===== src/rtl/conv_pass_scheduler_if.sv =====
// Handshake and index bundle between the layer sequencer and the weight
// loader, feature-map reader and layer control chain.
interface conv_pass_scheduler_if #(
    parameter int ADDR_W = 16,
    parameter int IDX_W  = 8
);
    logic              start;
    logic              weight_ready;
    logic              stall_in;
    logic              pass_done_in;
    logic              busy;
    logic              weight_load_req;
    logic              feed_valid;
    logic [ADDR_W-1:0] pixel_addr;
    logic [IDX_W-1:0]  channel_idx;
    logic [IDX_W-1:0]  filter_idx;
    logic              first_channel;
    logic              last_channel;
    logic              layer_done;

    modport master (
        input  start, weight_ready, stall_in, pass_done_in,
        output busy, weight_load_req, feed_valid, pixel_addr,
               channel_idx, filter_idx, first_channel, last_channel, layer_done
    );

    modport slave (
        output start, weight_ready, stall_in, pass_done_in,
        input  busy, weight_load_req, feed_valid, pixel_addr,
               channel_idx, filter_idx, first_channel, last_channel, layer_done
    );
endinterface


===== src/rtl/conv_pass_scheduler.sv =====
// Layer sequencer: runs one weight-load / plane-stream / drain pass for every
// (output filter, input channel) pair of a convolution layer.
module conv_pass_scheduler #(
    parameter int WIDTH       = 5,
    parameter int NUM_CH      = 3,
    parameter int NUM_FILTERS = 64,
    parameter int ADDR_W      = 16,
    parameter int IDX_W       = 8
) (
    input logic                   clk,
    input logic                   rst,
    conv_pass_scheduler_if.master bus
);

    typedef enum logic [2:0] {IDLE, LOAD, STREAM, DRAIN, DONE} state_t;

    localparam logic [ADDR_W-1:0] LAST_ADDR   = ADDR_W'(WIDTH * WIDTH - 1);
    localparam logic [IDX_W-1:0]  LAST_CH     = IDX_W'(NUM_CH - 1);
    localparam logic [IDX_W-1:0]  LAST_FILTER = IDX_W'(NUM_FILTERS - 1);

    state_t            state_q, state_d;
    logic              busy_q, busy_d;
    logic              weight_load_req_q, weight_load_req_d;
    logic              feed_valid_q, feed_valid_d;
    logic [ADDR_W-1:0] pixel_addr_q, pixel_addr_d;
    logic [IDX_W-1:0]  channel_idx_q, channel_idx_d;
    logic [IDX_W-1:0]  filter_idx_q, filter_idx_d;
    logic              first_channel_q, first_channel_d;
    logic              last_channel_q, last_channel_d;
    logic              layer_done_q, layer_done_d;

    // stall_in is registered through feed_valid_q: a stall sampled at an edge
    // suppresses the beat presented in the following cycle, and pixel_addr
    // then shows the next address still to be issued.
    always_comb begin
        state_d       = state_q;
        feed_valid_d  = 1'b0;
        pixel_addr_d  = pixel_addr_q;
        channel_idx_d = channel_idx_q;
        filter_idx_d  = filter_idx_q;

        unique case (state_q)
            IDLE: begin
                if (bus.start) begin
                    state_d       = LOAD;
                    channel_idx_d = '0;
                    filter_idx_d  = '0;
                end
            end
            LOAD: begin
                if (bus.weight_ready) begin
                    state_d      = STREAM;
                    pixel_addr_d = '0;
                    feed_valid_d = !bus.stall_in;
                end
            end
            STREAM: begin
                if (feed_valid_q && (pixel_addr_q == LAST_ADDR)) begin
                    state_d      = DRAIN;
                    pixel_addr_d = '0;
                end else begin
                    pixel_addr_d = feed_valid_q ? pixel_addr_q + ADDR_W'(1) : pixel_addr_q;
                    feed_valid_d = !bus.stall_in;
                end
            end
            DRAIN: begin
                if (bus.pass_done_in) begin
                    if (channel_idx_q == LAST_CH) begin
                        if (filter_idx_q == LAST_FILTER) begin
                            state_d = DONE;
                        end else begin
                            channel_idx_d = '0;
                            filter_idx_d  = filter_idx_q + IDX_W'(1);
                            state_d       = LOAD;
                        end
                    end else begin
                        channel_idx_d = channel_idx_q + IDX_W'(1);
                        state_d       = LOAD;
                    end
                end
            end
            DONE: begin
                state_d = IDLE;
            end
            default: begin
                state_d = IDLE;
            end
        endcase

        busy_d            = (state_d == LOAD) || (state_d == STREAM) || (state_d == DRAIN);
        weight_load_req_d = (state_d == LOAD);
        layer_done_d      = (state_d == DONE);
        first_channel_d   = busy_d && (channel_idx_d == '0);
        last_channel_d    = busy_d && (channel_idx_d == LAST_CH);
    end

    always_ff @(posedge clk or negedge rst) begin
        if (!rst) begin
            state_q           <= IDLE;
            busy_q            <= 1'b0;
            weight_load_req_q <= 1'b0;
            feed_valid_q      <= 1'b0;
            pixel_addr_q      <= '0;
            channel_idx_q     <= '0;
            filter_idx_q      <= '0;
            first_channel_q   <= 1'b0;
            last_channel_q    <= 1'b0;
            layer_done_q      <= 1'b0;
        end else begin
            state_q           <= state_d;
            busy_q            <= busy_d;
            weight_load_req_q <= weight_load_req_d;
            feed_valid_q      <= feed_valid_d;
            pixel_addr_q      <= pixel_addr_d;
            channel_idx_q     <= channel_idx_d;
            filter_idx_q      <= filter_idx_d;
            first_channel_q   <= first_channel_d;
            last_channel_q    <= last_channel_d;
            layer_done_q      <= layer_done_d;
        end
    end

    assign bus.busy            = busy_q;
    assign bus.weight_load_req = weight_load_req_q;
    assign bus.feed_valid      = feed_valid_q;
    assign bus.pixel_addr      = pixel_addr_q;
    assign bus.channel_idx     = channel_idx_q;
    assign bus.filter_idx      = filter_idx_q;
    assign bus.first_channel   = first_channel_q;
    assign bus.last_channel    = last_channel_q;
    assign bus.layer_done      = layer_done_q;

endmodule


===== src/flat_wrapper.sv =====
// flat-port wrapper written by rule: the top's interface ports become plain ports
module conv_pass_scheduler_flat 
#(
    parameter int WIDTH       = 5,
    parameter int NUM_CH      = 3,
    parameter int NUM_FILTERS = 64,
    parameter int ADDR_W      = 16,
    parameter int IDX_W       = 8
)
  (clk, rst, bus_start, bus_weight_ready, bus_stall_in, bus_pass_done_in, bus_busy, bus_weight_load_req, bus_feed_valid, bus_pixel_addr, bus_channel_idx, bus_filter_idx, bus_first_channel, bus_last_channel, bus_layer_done);
  conv_pass_scheduler_if #(.ADDR_W(ADDR_W), .IDX_W(IDX_W)) bus_i ();
  input logic clk;
  input logic rst;
  input wire logic [$bits(bus_i.start)-1:0] bus_start;
  input wire logic [$bits(bus_i.weight_ready)-1:0] bus_weight_ready;
  input wire logic [$bits(bus_i.stall_in)-1:0] bus_stall_in;
  input wire logic [$bits(bus_i.pass_done_in)-1:0] bus_pass_done_in;
  output wire logic [$bits(bus_i.busy)-1:0] bus_busy;
  output wire logic [$bits(bus_i.weight_load_req)-1:0] bus_weight_load_req;
  output wire logic [$bits(bus_i.feed_valid)-1:0] bus_feed_valid;
  output wire logic [$bits(bus_i.pixel_addr)-1:0] bus_pixel_addr;
  output wire logic [$bits(bus_i.channel_idx)-1:0] bus_channel_idx;
  output wire logic [$bits(bus_i.filter_idx)-1:0] bus_filter_idx;
  output wire logic [$bits(bus_i.first_channel)-1:0] bus_first_channel;
  output wire logic [$bits(bus_i.last_channel)-1:0] bus_last_channel;
  output wire logic [$bits(bus_i.layer_done)-1:0] bus_layer_done;
  assign bus_i.start = bus_start;
  assign bus_i.weight_ready = bus_weight_ready;
  assign bus_i.stall_in = bus_stall_in;
  assign bus_i.pass_done_in = bus_pass_done_in;
  assign bus_busy = bus_i.busy;
  assign bus_weight_load_req = bus_i.weight_load_req;
  assign bus_feed_valid = bus_i.feed_valid;
  assign bus_pixel_addr = bus_i.pixel_addr;
  assign bus_channel_idx = bus_i.channel_idx;
  assign bus_filter_idx = bus_i.filter_idx;
  assign bus_first_channel = bus_i.first_channel;
  assign bus_last_channel = bus_i.last_channel;
  assign bus_layer_done = bus_i.layer_done;
  conv_pass_scheduler #(.WIDTH(WIDTH), .NUM_CH(NUM_CH), .NUM_FILTERS(NUM_FILTERS), .ADDR_W(ADDR_W), .IDX_W(IDX_W)) u_core (.clk(clk), .rst(rst), .bus(bus_i));
endmodule

===== config.mk =====
export PLATFORM = asap7
export DESIGN_NAME = conv_pass_scheduler_flat
export DESIGN_NICKNAME = d
export VERILOG_FILES = /design/src/rtl/conv_pass_scheduler_if.sv /design/src/rtl/conv_pass_scheduler.sv /design/src/flat_wrapper.sv
export SDC_FILE = /design/constraint.sdc
export NUM_CORES = 1
export LEC_CHECK = 0
export BUFFER_PORTS_ARGS = -buffer_cell BUFx2_ASAP7_75t_R
export CAP_MARGIN = 20
export CORE_MARGIN = 2
export CORE_UTILIZATION = 35
export CORNER = TC
export CTS_CLUSTER_SIZE = 25
export DETAILED_ROUTE_END_ITERATION = 12
export SYNTH_ARGS = -nofsm -noshare
export SYNTH_HDL_FRONTEND = slang
export SYNTH_SLANG_ARGS = --single-unit

===== constraint.sdc =====
# times in ps, capacitances in fF
create_clock -name clk -period 815 [get_ports clk]
set_input_delay 40.75 -clock clk [delete_from_list [all_inputs] [get_ports clk]]
set_output_delay 40.75 -clock clk [all_outputs]
set_load 0.5 [all_outputs]

# After elaboration in Yosys (flattened, before gate mapping)
# Cells that the tools add are included.
# word_totals
output_inout_bits	38
in_bits	6
word_cells	66
regBits	41
# op_classes
n_mux	24
eq_ne	17
n_addsub	3
reduce_logical	12
# op_table
cell	n
8-bit two-way mux	8
16-bit two-way mux	3
16-bit one-hot mux with 2 select lines	1
8-bit one-hot mux with 2 select lines	2
3-bit two-way mux	6
16-bit by 1-bit adder with 16-bit output, second input constant	1
8-bit by 1-bit adder with 8-bit output, second input constant	2
16-bit by 5-bit == test with 1-bit output, second input constant	1
8-bit by 2-bit == test with 1-bit output, second input constant	2
3-bit by 2-bit == test with 1-bit output, second input constant	4
3-bit one-hot mux with 4 select lines	1
8-bit by 6-bit == test with 1-bit output, second input constant	1
8-bit logical NOT	1
2-bit inequality test, second input constant	4
3-bit by 1-bit == test with 1-bit output, second input constant	2
5-bit AND reduction	1
2-bit nonzero test	2
3-bit == test, second input constant	1
1-bit logical AND	3
3-bit logical NOT	1
3-bit by 1-bit inequality test with 1-bit output, second input constant	1
3-bit AND reduction	1
1-bit logical OR	2
1-bit two-way mux	2
3 further kinds	3

# Depth between registers and ports, before layout
# Gate-level depths: netlist of run 1.
# depth
depth_word	9
depth_mapped	8
mapped_depth_nobuf	7

# Least setup slack after synthesis of run 1
# OpenSTA, ideal clock, no wires.
# synth_path
kind	register -> register
start	reg u_core.bus.layer_done (netlist name)
end	reg u_core.last_channel_q, in the netlist u_core.bus.last_channel
period_less_slack_ps	312.4
setup_ps	19.7
t_arrival_ps	292.7
path_slack_ps	502.6
n_path_buf	1
required_time_ps	795.3
path_stages_with_launch	8
cell_sequence	DFFASRHQNx1 -> INVx1 -> BUFx3 -> OR5x1 -> XNOR2x2 -> OA222x2 -> AND4x1 -> AND3x2
# synth_rtl
item	line	text
end signal, assigned	conv_pass_scheduler.sv:118	last_channel_q <= last_channel_d;
end, declared	conv_pass_scheduler.sv:29	logic last_channel_q, last_channel_d;

==> results.cfg, run 1 <==
[sta]
max_freq_ghz = 2.66
slew_headroom_pct = 41.9
worst_clock_skew_ps = 6.13
period_minus_slack_ps = 376
final.setup.tns_ps = 0
period_share_pct = 46.1
tightest_slew_ps = 186
slew_viol_final = 0
finalHoldViolCount = 0
setup_viol = 0
rsz0062_at_grt = no

[floorplanning]
num_rows = 36
die_w_um = 13.9
io_pins = 44
die_h_um = 13.9
dieArea_um2 = 194
core_um2 = 96.1
initial_core_util_pct = 36.0

[yosys]
syn-cell-area_um2 = 34.6
yosysTopAreaCell = DFFASRHQNx1
yosysWarnings = 1
synthArstFlopShare_pct = 100
synth_ff_type = DFFASRHQNx1
synth_area_leaders = DFFASRHQNx1 (44%), INVx1 (5.8%), XNOR2x2 (5.1%)
yosysUniqueCellTypes = 30
avgSynthCellArea_um2 = 0.136
synth_compound_area_share_pct = 14.3
synth_xor_area_share_pct = 5.09
ys_seq_area_share_pct = 43.8
yosys.area_share.simple_pct = 28.8
synthAdderAreaFrac_pct = 0
synth_top_area_share_pct = 43.8
synthCells = 255
yosys_register_bits = 40
synth_comb_area_leader = simple AND/OR/NAND/NOR gates

[power]
intPower_w = 0.000108
switchingPower_w = 0.0000802
seqPwrFrac_pct = 38.4
vdd_drop_max_v = 0.00139
p_leak_nw = 31.4
p_sw_share_pct = 42.7
p_comb_share_pct = 44.1
power.density_nw_per_um2 = 4470
pwr-share-clk_pct = 17.5

[placement]
detailed_place_hpwl_um = 571
gp_congestion = 0.552
placed_cells = 403
io_buffers = 43
place_area_um2 = 41.1

[worst_setup_path]
critPathLaunch = u_core.bus.layer_done
worstPathCellList = INVx1 > OR4x1 > NAND2x1 > OA222x2 > AND4x1 > AND3x2
cp-end-kind = flip-flop
cp_max_fo = 11
r2r-start = u_core.bus.layer_done
cp_slowest_stage_delay_ps = 89
crit_slowest_cell = DFFASRHQNx1
cp_data_arrival_time_ps = 415
path_class = reg2reg
start_kind = flip-flop
required_ps = 854

[finish]
final_area_um2 = 42.0
final_cells = 414
antennaDiodeCount = 0
area_delta_synth_final_pct = 21.3
drive_gt1_share_pct = 32.2
fin_nets = 347
finish.utilization_pct = 43.7

[global_route]
grt.busiest_layer = M2
use_m4_pct = 1.35
grt_start_max_net_pins = 41
use_m3_pct = 9.40
grt_pass1_wl_um = 1200
gr-total-overflow = 0
grt_pass1_vias = 2435
grt.total_usage_pct = 4.64
grtUsagem2_pct = 10.3

[clocking]
cts_tree = done
clock_tree.root_cell = BUFx2
cts_num_sinks = 40
clk_pin_slew_worst_paths_ps = 39
htreeDepth = 2
cts_buffers = 5
post-cts-setup-buffers = 0
clockBufferDepth = 2
worstSkewPairLatency_ps = 56

[drt]
vias = 2573
routedWlPerCell_um = 1.79
drtIter0Drc = 37
vias_per_cell = 6.21
postRouteAntennaNets = 0
drc = 0
dr.pass1.iters = 3
routed_wl_um = 739

[job]
cap_viol_max_count = 0

[worst_hold_path]
hp-class = in2async

[outcome]
status = complete, no violations
## worst paths after layout
check | to | slack (ps) | cells after the start
max | u_core.bus.last_channel | 439 | 6
min | u_core.bus.channel_idx[6] | 10 | 1
max reg2reg | u_core.bus.last_channel | 439 | 6
min reg2reg | u_core.bus.pixel_addr[0] | 65 | 1
max in group asynchronous | u_core.bus.feed_valid | 760 | 1
min in group clk | u_core.bus.feed_valid | 16 | 4
## power by group through the flow
stage	clock (W)	sequential, W	combinational [W]
2_1_floorplan	0	0.0000662	0.0000721
3_3_place_gp	0	0.0000734	0.0000830
3_5_place_dp	0	0.0000736	0.0000830
4_1_cts	0.0000339	0.0000720	0.0000836
5_1_grt	0.0000354	0.0000733	0.0000882
6_report	0.0000329	0.0000721	0.0000828
## layer usage
metal | up-vias | share of wire (%) | wire [µm]
M3 | 107 | 49 | 362
M5 | 0 | 4.1 | 30
M4 | 30 | 6.1 | 45
M2 | 1436 | 41 | 301
M1 | 1000 | - | -
M7 | - | 0 | 0
M6 | 0 | 0 | 0
## final cells by class
class / count / area (µm²)
clock buffers: 6 / 0.569
clock inverters: 2 / 0.160
fillers: 557 / 54.0
inverters: 49 / 2.22
multi-input cells: 159 / 16.7
flip-flops and latches: 40 / 15.2
well taps: 72 / 2.10
tie cells: 40 / 1.75
repair buffers: 46 / 3.35
## cells by family (layout without fill, tap and decap cells)
| group | after synthesis | count (layout) |
|---|---|---|
| AND/OR/NAND/NOR | 107 | 107 |
| buffers and inverters | 55 | 103 |
| AO/OA/AOI/OAI | 41 | 41 |
| flip-flops | 40 | 40 |
| XOR/XNOR | 11 | 11 |
| other | 1 | 40 |
## placed cells by master, fill, tap and decap left out, types with 3 or more instances in the layout
| cell | n |
|---|---|
| OR5x1 | 10 |
| NAND2x1 | 14 |
| OA211x2 | 6 |
| OR3x1 | 20 |
| AND3x1 | 12 |
| OAI21x1 | 11 |
| OR2x2 | 5 |
| AOI21x1 | 3 |
| AND2x2 | 15 |
| AO21x1 | 6 |
| XNOR2x2 | 11 |
| AND4x1 | 12 |
| NOR2x1 | 9 |
| OR4x1 | 7 |
| TIEHIx1 | 40 |
| OA21x2 | 9 |
| DFFASRHQNx1 | 40 |
| INVx1 | 46 |
| BUFx2 | 51 |
## state kept, by name, indices dropped and copies added (netlist names)
name and cells:
u_core.bus.channel_idx 8, u_core.bus.filter_idx 8, u_core.state_q 2, u_core.bus.pixel_addr 16
u_core.bus.layer_done 1, u_core.bus.first_channel 1, u_core.bus.last_channel 1, u_core.bus.feed_valid 1
u_core.bus.weight_load_req 1, u_core.bus.busy 1
## per-stage QoR
stage | power, W | worst slack [ps] | hold slack [ps]
global route | 0.000197 | 426 | 14.1
detailed placement | 0.000157 | 451 | 52.5
floorplan | 0.000138 | 503 | 19.6
finish | 0.000188 | 439 | 10.2
global placement | 0.000156 | 456 | 51.9
CTS | 0.000190 | 440 | 14.1
## synthesized netlist by cell type (5+ instances only)
cell,count
OR5x1,10
OAI21x1,11
AO21x1,6
INVx1,46
XNOR2x2,11
DFFASRHQNx1,40
OA21x2,9
NOR2x1,9
AND3x1,12
NAND2x1,14
OR2x2,5
AND2x2,15
OR4x1,7
AND4x1,12
OR3x1,20
OA211x2,6
## critical path: cells and delay by family, from the launching register on
family | cells | cell delay [ps]
simple gates | 4 | 178
flops | 1 | 89
buf+inv | 1 | 49
compound gates | 1 | 42
## what timing repair did
item / CTS / global route
hold buffers: 3 / 0
endpoints found under the hold margin: 2 / 0
setup endpoints to repair: 0 / 0
gates resized for setup: 0 / 0
Power figures use the tool's default switching activity.
==> run 2: changes to the inputs <==
==> constraint.sdc (replaced) <==
# times in ps, capacitances in fF
create_clock -name clk -period 390 [get_ports clk]
set_input_delay 19.5 -clock clk [delete_from_list [all_inputs] [get_ports clk]]
set_output_delay 19.5 -clock clk [all_outputs]
set_load 0.5 [all_outputs]
==> run 2 against run 1 <==
Worst hold slack improved by 0.11 ps. Clock power increased by 150%. Maximum frequency increased by 4.7%. Worst setup slack got worse by 410 ps. Critical path depth unchanged. Largest power group unchanged. First-iteration DRC count increased by 54%.
==> results.cfg, run 2 (same netlist as run 1, synthesis figures left out) <==
[job]
cap_viol_max_count = 0

[worst_setup_path]
r2r-start = u_core.state_q[1]
cp_num_buf_inv = 1
cp_slowest_stage_delay_ps = 108
cp_data_arrival_time_ps = 396
start_kind = flip-flop
reg2reg_to = u_core.bus.last_channel
cp_top_family = simple AND/OR/NAND/NOR gates
path_class = reg2reg
cp-end-kind = flip-flop
crit_slowest_cell = DFFASRHQNx1
reg2reg_slack_ps = 31
r2r_cells = 6
cp_max_fo = 15
required_ps = 428
crit_top_cell = AND4x1
worstPathCellList = AND4x1 > INVx2 > NAND2x1 > OA222x2 > AND4x1 > AND3x2

[placement]
gp_congestion = 0.557
io_buffers = 43
detailed_place_hpwl_um = 577
place_area_um2 = 41.3
placed_cells = 406

[drt]
routedWlPerCell_um = 1.78
routed_wl_um = 748
vias = 2597
postRouteAntennaNets = 0
dr.pass1.iters = 3
drc = 0
vias_per_cell = 6.18
drtIter0Drc = 57

[sta]
period_share_pct = 92.0
final.setup.tns_ps = 0
slew_headroom_pct = 44.8
rsz0062_at_grt = no
period_minus_slack_ps = 359
setup_viol = 0
finalHoldViolCount = 0
tightest_slew_ps = 177
worst_clock_skew_ps = 5.31
slew_viol_final = 0
max_freq_ghz = 2.79

[floorplanning]
num_rows = 36
initial_core_util_pct = 36.0
die_w_um = 13.9
dieArea_um2 = 194
core_um2 = 96.1
io_pins = 44
die_h_um = 13.9

[power]
vdd_drop_max_v = 0.00283
p_leak_nw = 32.5
power.density_nw_per_um2 = 9630
design_power_total_w = 0.000411

[finish]
layout_common_cells = BUFx2 (54), INVx1 (46), DFFASRHQNx1 (40), TIEHIx1 (40), OR3x1 (20)
seq_area_um2 = 15.2
layout_commonest_cell = BUFx2
nFillCells = 551
final_area_um2 = 42.7
antennaDiodeCount = 0
multiInputGateArea_um2 = 16.7
fin_nets = 353
drive_gt1_share_pct = 33.3
area_delta_synth_final_pct = 23.3
largest_reg_flops = 16
final_cells = 420
finish.utilization_pct = 44.5

[clocking]
cts_buffers = 5
htreeDepth = 2
cts_resized = 0
worstSkewPairLatency_ps = 54
post-cts-setup-buffers = 0
clockBufferDepth = 2
clk_pin_slew_worst_paths_ps = 37
cts_tree = done
clock_tree.root_cell = BUFx2
ctsHoldBuffers = 6
cts_num_sinks = 40

[global_route]
gr-total-overflow = 0
grt_start_max_net_pins = 41
grt_pass1_wl_um = 1220
grt.total_usage_pct = 4.77
grt_pass1_vias = 2460

[worst_hold_path]
hp-class = in2async

[outcome]
status = complete, no violations
[run 2: cell types whose count changed in the layout (fill, tap and decap cells not counted), sizes merged]
cell  previous run  this run
BUF             52        60
INV             51        49
[run 2: layer usage]
layer	part of all wire, %	track usage, %	wire length, µm
M2	39	10.3	291
M3	49	9.59	366
M4	7.8	1.62	58
M5	4.1	1.72	31
M6	0	0	0
M7	0	0	0
[run 2: per-stage QoR]
stage	hold WS (ps)	setup WS, ps
floorplan	-1.66	77.6
global placement	30.6	50.1
detailed placement	30.7	44.7
CTS	11.1	38.5
global route	10.3	24.5
finish	10.3	31.1
[run 2: worst reg2reg max path, stage by stage (launching register included)]
cell and delay, ps:
DFFASRHQNx1 108, AND4x1 69, INVx2 31, NAND2x1 29, OA222x2 42, AND4x1 34, AND3x2 29
[run 2: cell type report]
| class | instances | share of cell area [%] |
|---|---|---|
| Inverter | 49 | 5.19 |
| Timing Repair Buffer | 52 | 8.98 |
| Clock buffer | 8 | 2.22 |
| Tie cell | 40 | 4.10 |
| Tap cell | 72 | 4.92 |
| Multi-Input combinational cell | 159 | 39.1 |
| Sequential cell | 40 | 35.5 |
[run 2: power breakdown]
group | leakage [nW] | internal (W) | switching (W)
registers | 5.94 | 0.000114 | 0.0000310
clock network | 1.19 | 0.0000430 | 0.0000391
logic | 25.3 | 0.0000891 | 0.0000953
total | 32.5 | 0.000246 | 0.000165
[run 2: how the worst max path moves through the flow]
stage | startpoint | endpoint | slack [ps] | cells after the start
4_1_cts | u_core.state_q[1] | u_core.bus.last_channel | 39 | 6
3_3_place_gp | u_core.state_q[1] | u_core.bus.first_channel | 50 | 6
3_5_place_dp | u_core.state_q[1] | u_core.bus.last_channel | 45 | 6
2_1_floorplan | u_core.bus.layer_done | u_core.bus.last_channel | 78 | 7
5_1_grt | u_core.state_q[1] | u_core.bus.filter_idx[3] | 24 | 6
6_report | u_core.state_q[1] | u_core.bus.last_channel | 31 | 6
==> run 3: changes to the inputs <==
--- a/config.mk
+++ b/config.mk
@@ -12,6 +12,7 @@
 export CORNER = TC
 export CTS_CLUSTER_SIZE = 25
 export DETAILED_ROUTE_END_ITERATION = 12
+export PLACE_DENSITY = 0.52
 export SYNTH_ARGS = -nofsm -noshare
 export SYNTH_HDL_FRONTEND = slang
 export SYNTH_SLANG_ARGS = --single-unit
==> run 3 against run 2 <==
Final cell count increased by 0.24%. Cell area shrank 0.38%. Power down 3.3%. Clock power shrank 19%. Die area unchanged. Maximum frequency grew 5.2%. Global-route usage is essentially flat. Register-to-register slack better by 18 ps. First-iteration DRC count grew 23%. Non-clock buffer count grew 1. Largest power group unchanged.
==> results.cfg, run 3 (same netlist as run 1, synthesis figures left out) <==
[global_route]
grt.busiest_layer = M2
gr-total-overflow = 0
grt_start_max_net_pins = 41
grt_pass1_vias = 2410
grt_pass1_wl_um = 1220
grt.total_usage_pct = 4.75
use_m3_pct = 9.15
grtUsagem2_pct = 11.1
use_m4_pct = 1.74

[sta]
fin_ws_ps = 48.7
slew_viol_final = 0
period_share_pct = 87.5
slew_headroom_pct = 44.8
worst_clock_skew_ps = 6.09
setup_viol = 0
timing.hold.ws_ps = 8.79
final.setup.tns_ps = 0
tightest_slew_ps = 177
finalHoldViolCount = 0
period_minus_slack_ps = 341
max_freq_ghz = 2.93
rsz0062_at_grt = no

[floorplanning]
dieArea_um2 = 194
io_pins = 44
initial_core_util_pct = 36.0
core_um2 = 96.1
die_h_um = 13.9
die_w_um = 13.9
num_rows = 36

[clocking]
post-cts-setup-buffers = 0
clockBufferDepth = 2
cts_num_sinks = 40
clk_pin_slew_worst_paths_ps = 41
worstSkewPairLatency_ps = 55
cts_tree = done
cts_resized = 0
htreeDepth = 2
clock_tree.root_cell = BUFx2
cts_buffers = 5

[finish]
multiInputGateArea_um2 = 16.7
final_area_um2 = 42.5
nFillCells = 552
antennaDiodeCount = 0
layout_common_cells = BUFx2 (55), INVx1 (46), DFFASRHQNx1 (40), TIEHIx1 (40), OR3x1 (20)
drive_gt1_share_pct = 33.5
seq_area_um2 = 15.2
fin_nets = 354
largest_reg_flops = 16
area_delta_synth_final_pct = 22.9
layout_commonest_cell = BUFx2

[worst_setup_path]
start_kind = flip-flop
path_class = reg2reg
cp_data_arrival_time_ps = 379
reg2reg_slack_ps = 49
reg2reg_to = u_core.bus.first_channel
required_ps = 427
cp-end-kind = flip-flop
r2r-start = u_core.state_q[0]
cp_max_fo = 11
r2r_cells = 6

[outcome]
status = complete, no violations

[drt]
dr.pass1.iters = 2
vias = 2612
postRouteAntennaNets = 0
drtIter0Drc = 70
routed_wl_um = 745
vias_per_cell = 6.20
drc = 0
routedWlPerCell_um = 1.77

[placement]
place_area_um2 = 41.4
detailed_place_hpwl_um = 576
dpl_worst_slack_ps = 56.2
gp_congestion = 0.559
io_buffers = 43

[job]
cap_viol_max_count = 0

[power]
p_leak_nw = 32.1
power.density_nw_per_um2 = 9340
vdd_drop_max_v = 0.00286

[worst_hold_path]
hp-class = in2async
==> run 3: how the worst max path moves through the flow <==
stage,start,endpoint,depth (start not counted)
after CTS,u_core.bus.layer_done,u_core.bus.first_channel,6
after floorplan,u_core.bus.layer_done,u_core.bus.last_channel,7
after global placement,u_core.bus.layer_done,u_core.bus.first_channel,6
final,u_core.state_q[0],u_core.bus.first_channel,6
after global routing,u_core.state_q[0],u_core.bus.first_channel,6
after detailed placement,u_core.bus.layer_done,u_core.bus.first_channel,6
==> run 3: repair_timing <==
item                                    CTS  global route
endpoints found under the setup margin    0             0
hold endpoints to repair                 42             0
hold buffers                              6             0
==> run 3: per-stage QoR <==
step / power (W) / cells / utilization, %
floorplan: 0.000289 / 294 / -
global placement: 0.000334 / 407 / 43.1
detailed placement: 0.000334 / 407 / 43.1
CTS: 0.000402 / 421 / 44.3
global route: 0.000418 / 421 / 44.3
finish: 0.000397 / 421 / 44.3
==> run 3: layout make-up <==
| cell class | count | share of cell area [%] |
|---|---|---|
| Clock inverter | 1 | 0.206 |
| Multi-Input combinational cell | 159 | 39.2 |
| Clock buffer | 7 | 1.44 |
| Tie cell | 40 | 4.11 |
| Sequential cell | 40 | 35.6 |
| Timing Repair Buffer | 53 | 9.22 |
| Tap cell | 72 | 4.93 |
| Inverter | 49 | 5.21 |
==> run 3: metal layers <==
layer / vias to the layer above / wire length (µm)
M1: 1014 / -
M2: 1463 / 320
M3: 106 / 348
M4: 29 / 52
M5: 0 / 24
M6: 0 / 0
M7: - / 0
==> run 3: critical path, cell delays in order, from the launching register on <==
cell	delay (ps)
DFFASRHQNx1	99
AND4x1	61
INVx2	30
NAND2x1	27
OA222x2	42
AND4x1	34
AND3x2	29
==> run 3: power breakdown <==
part            total, W  internal [W]  leakage (nW)  switching, W
sequential      0.000144      0.000114          5.94     0.0000303
combinational   0.000187     0.0000908          25.4     0.0000960
clock          0.0000666     0.0000254         0.750     0.0000412
total           0.000397      0.000230          32.1      0.000168
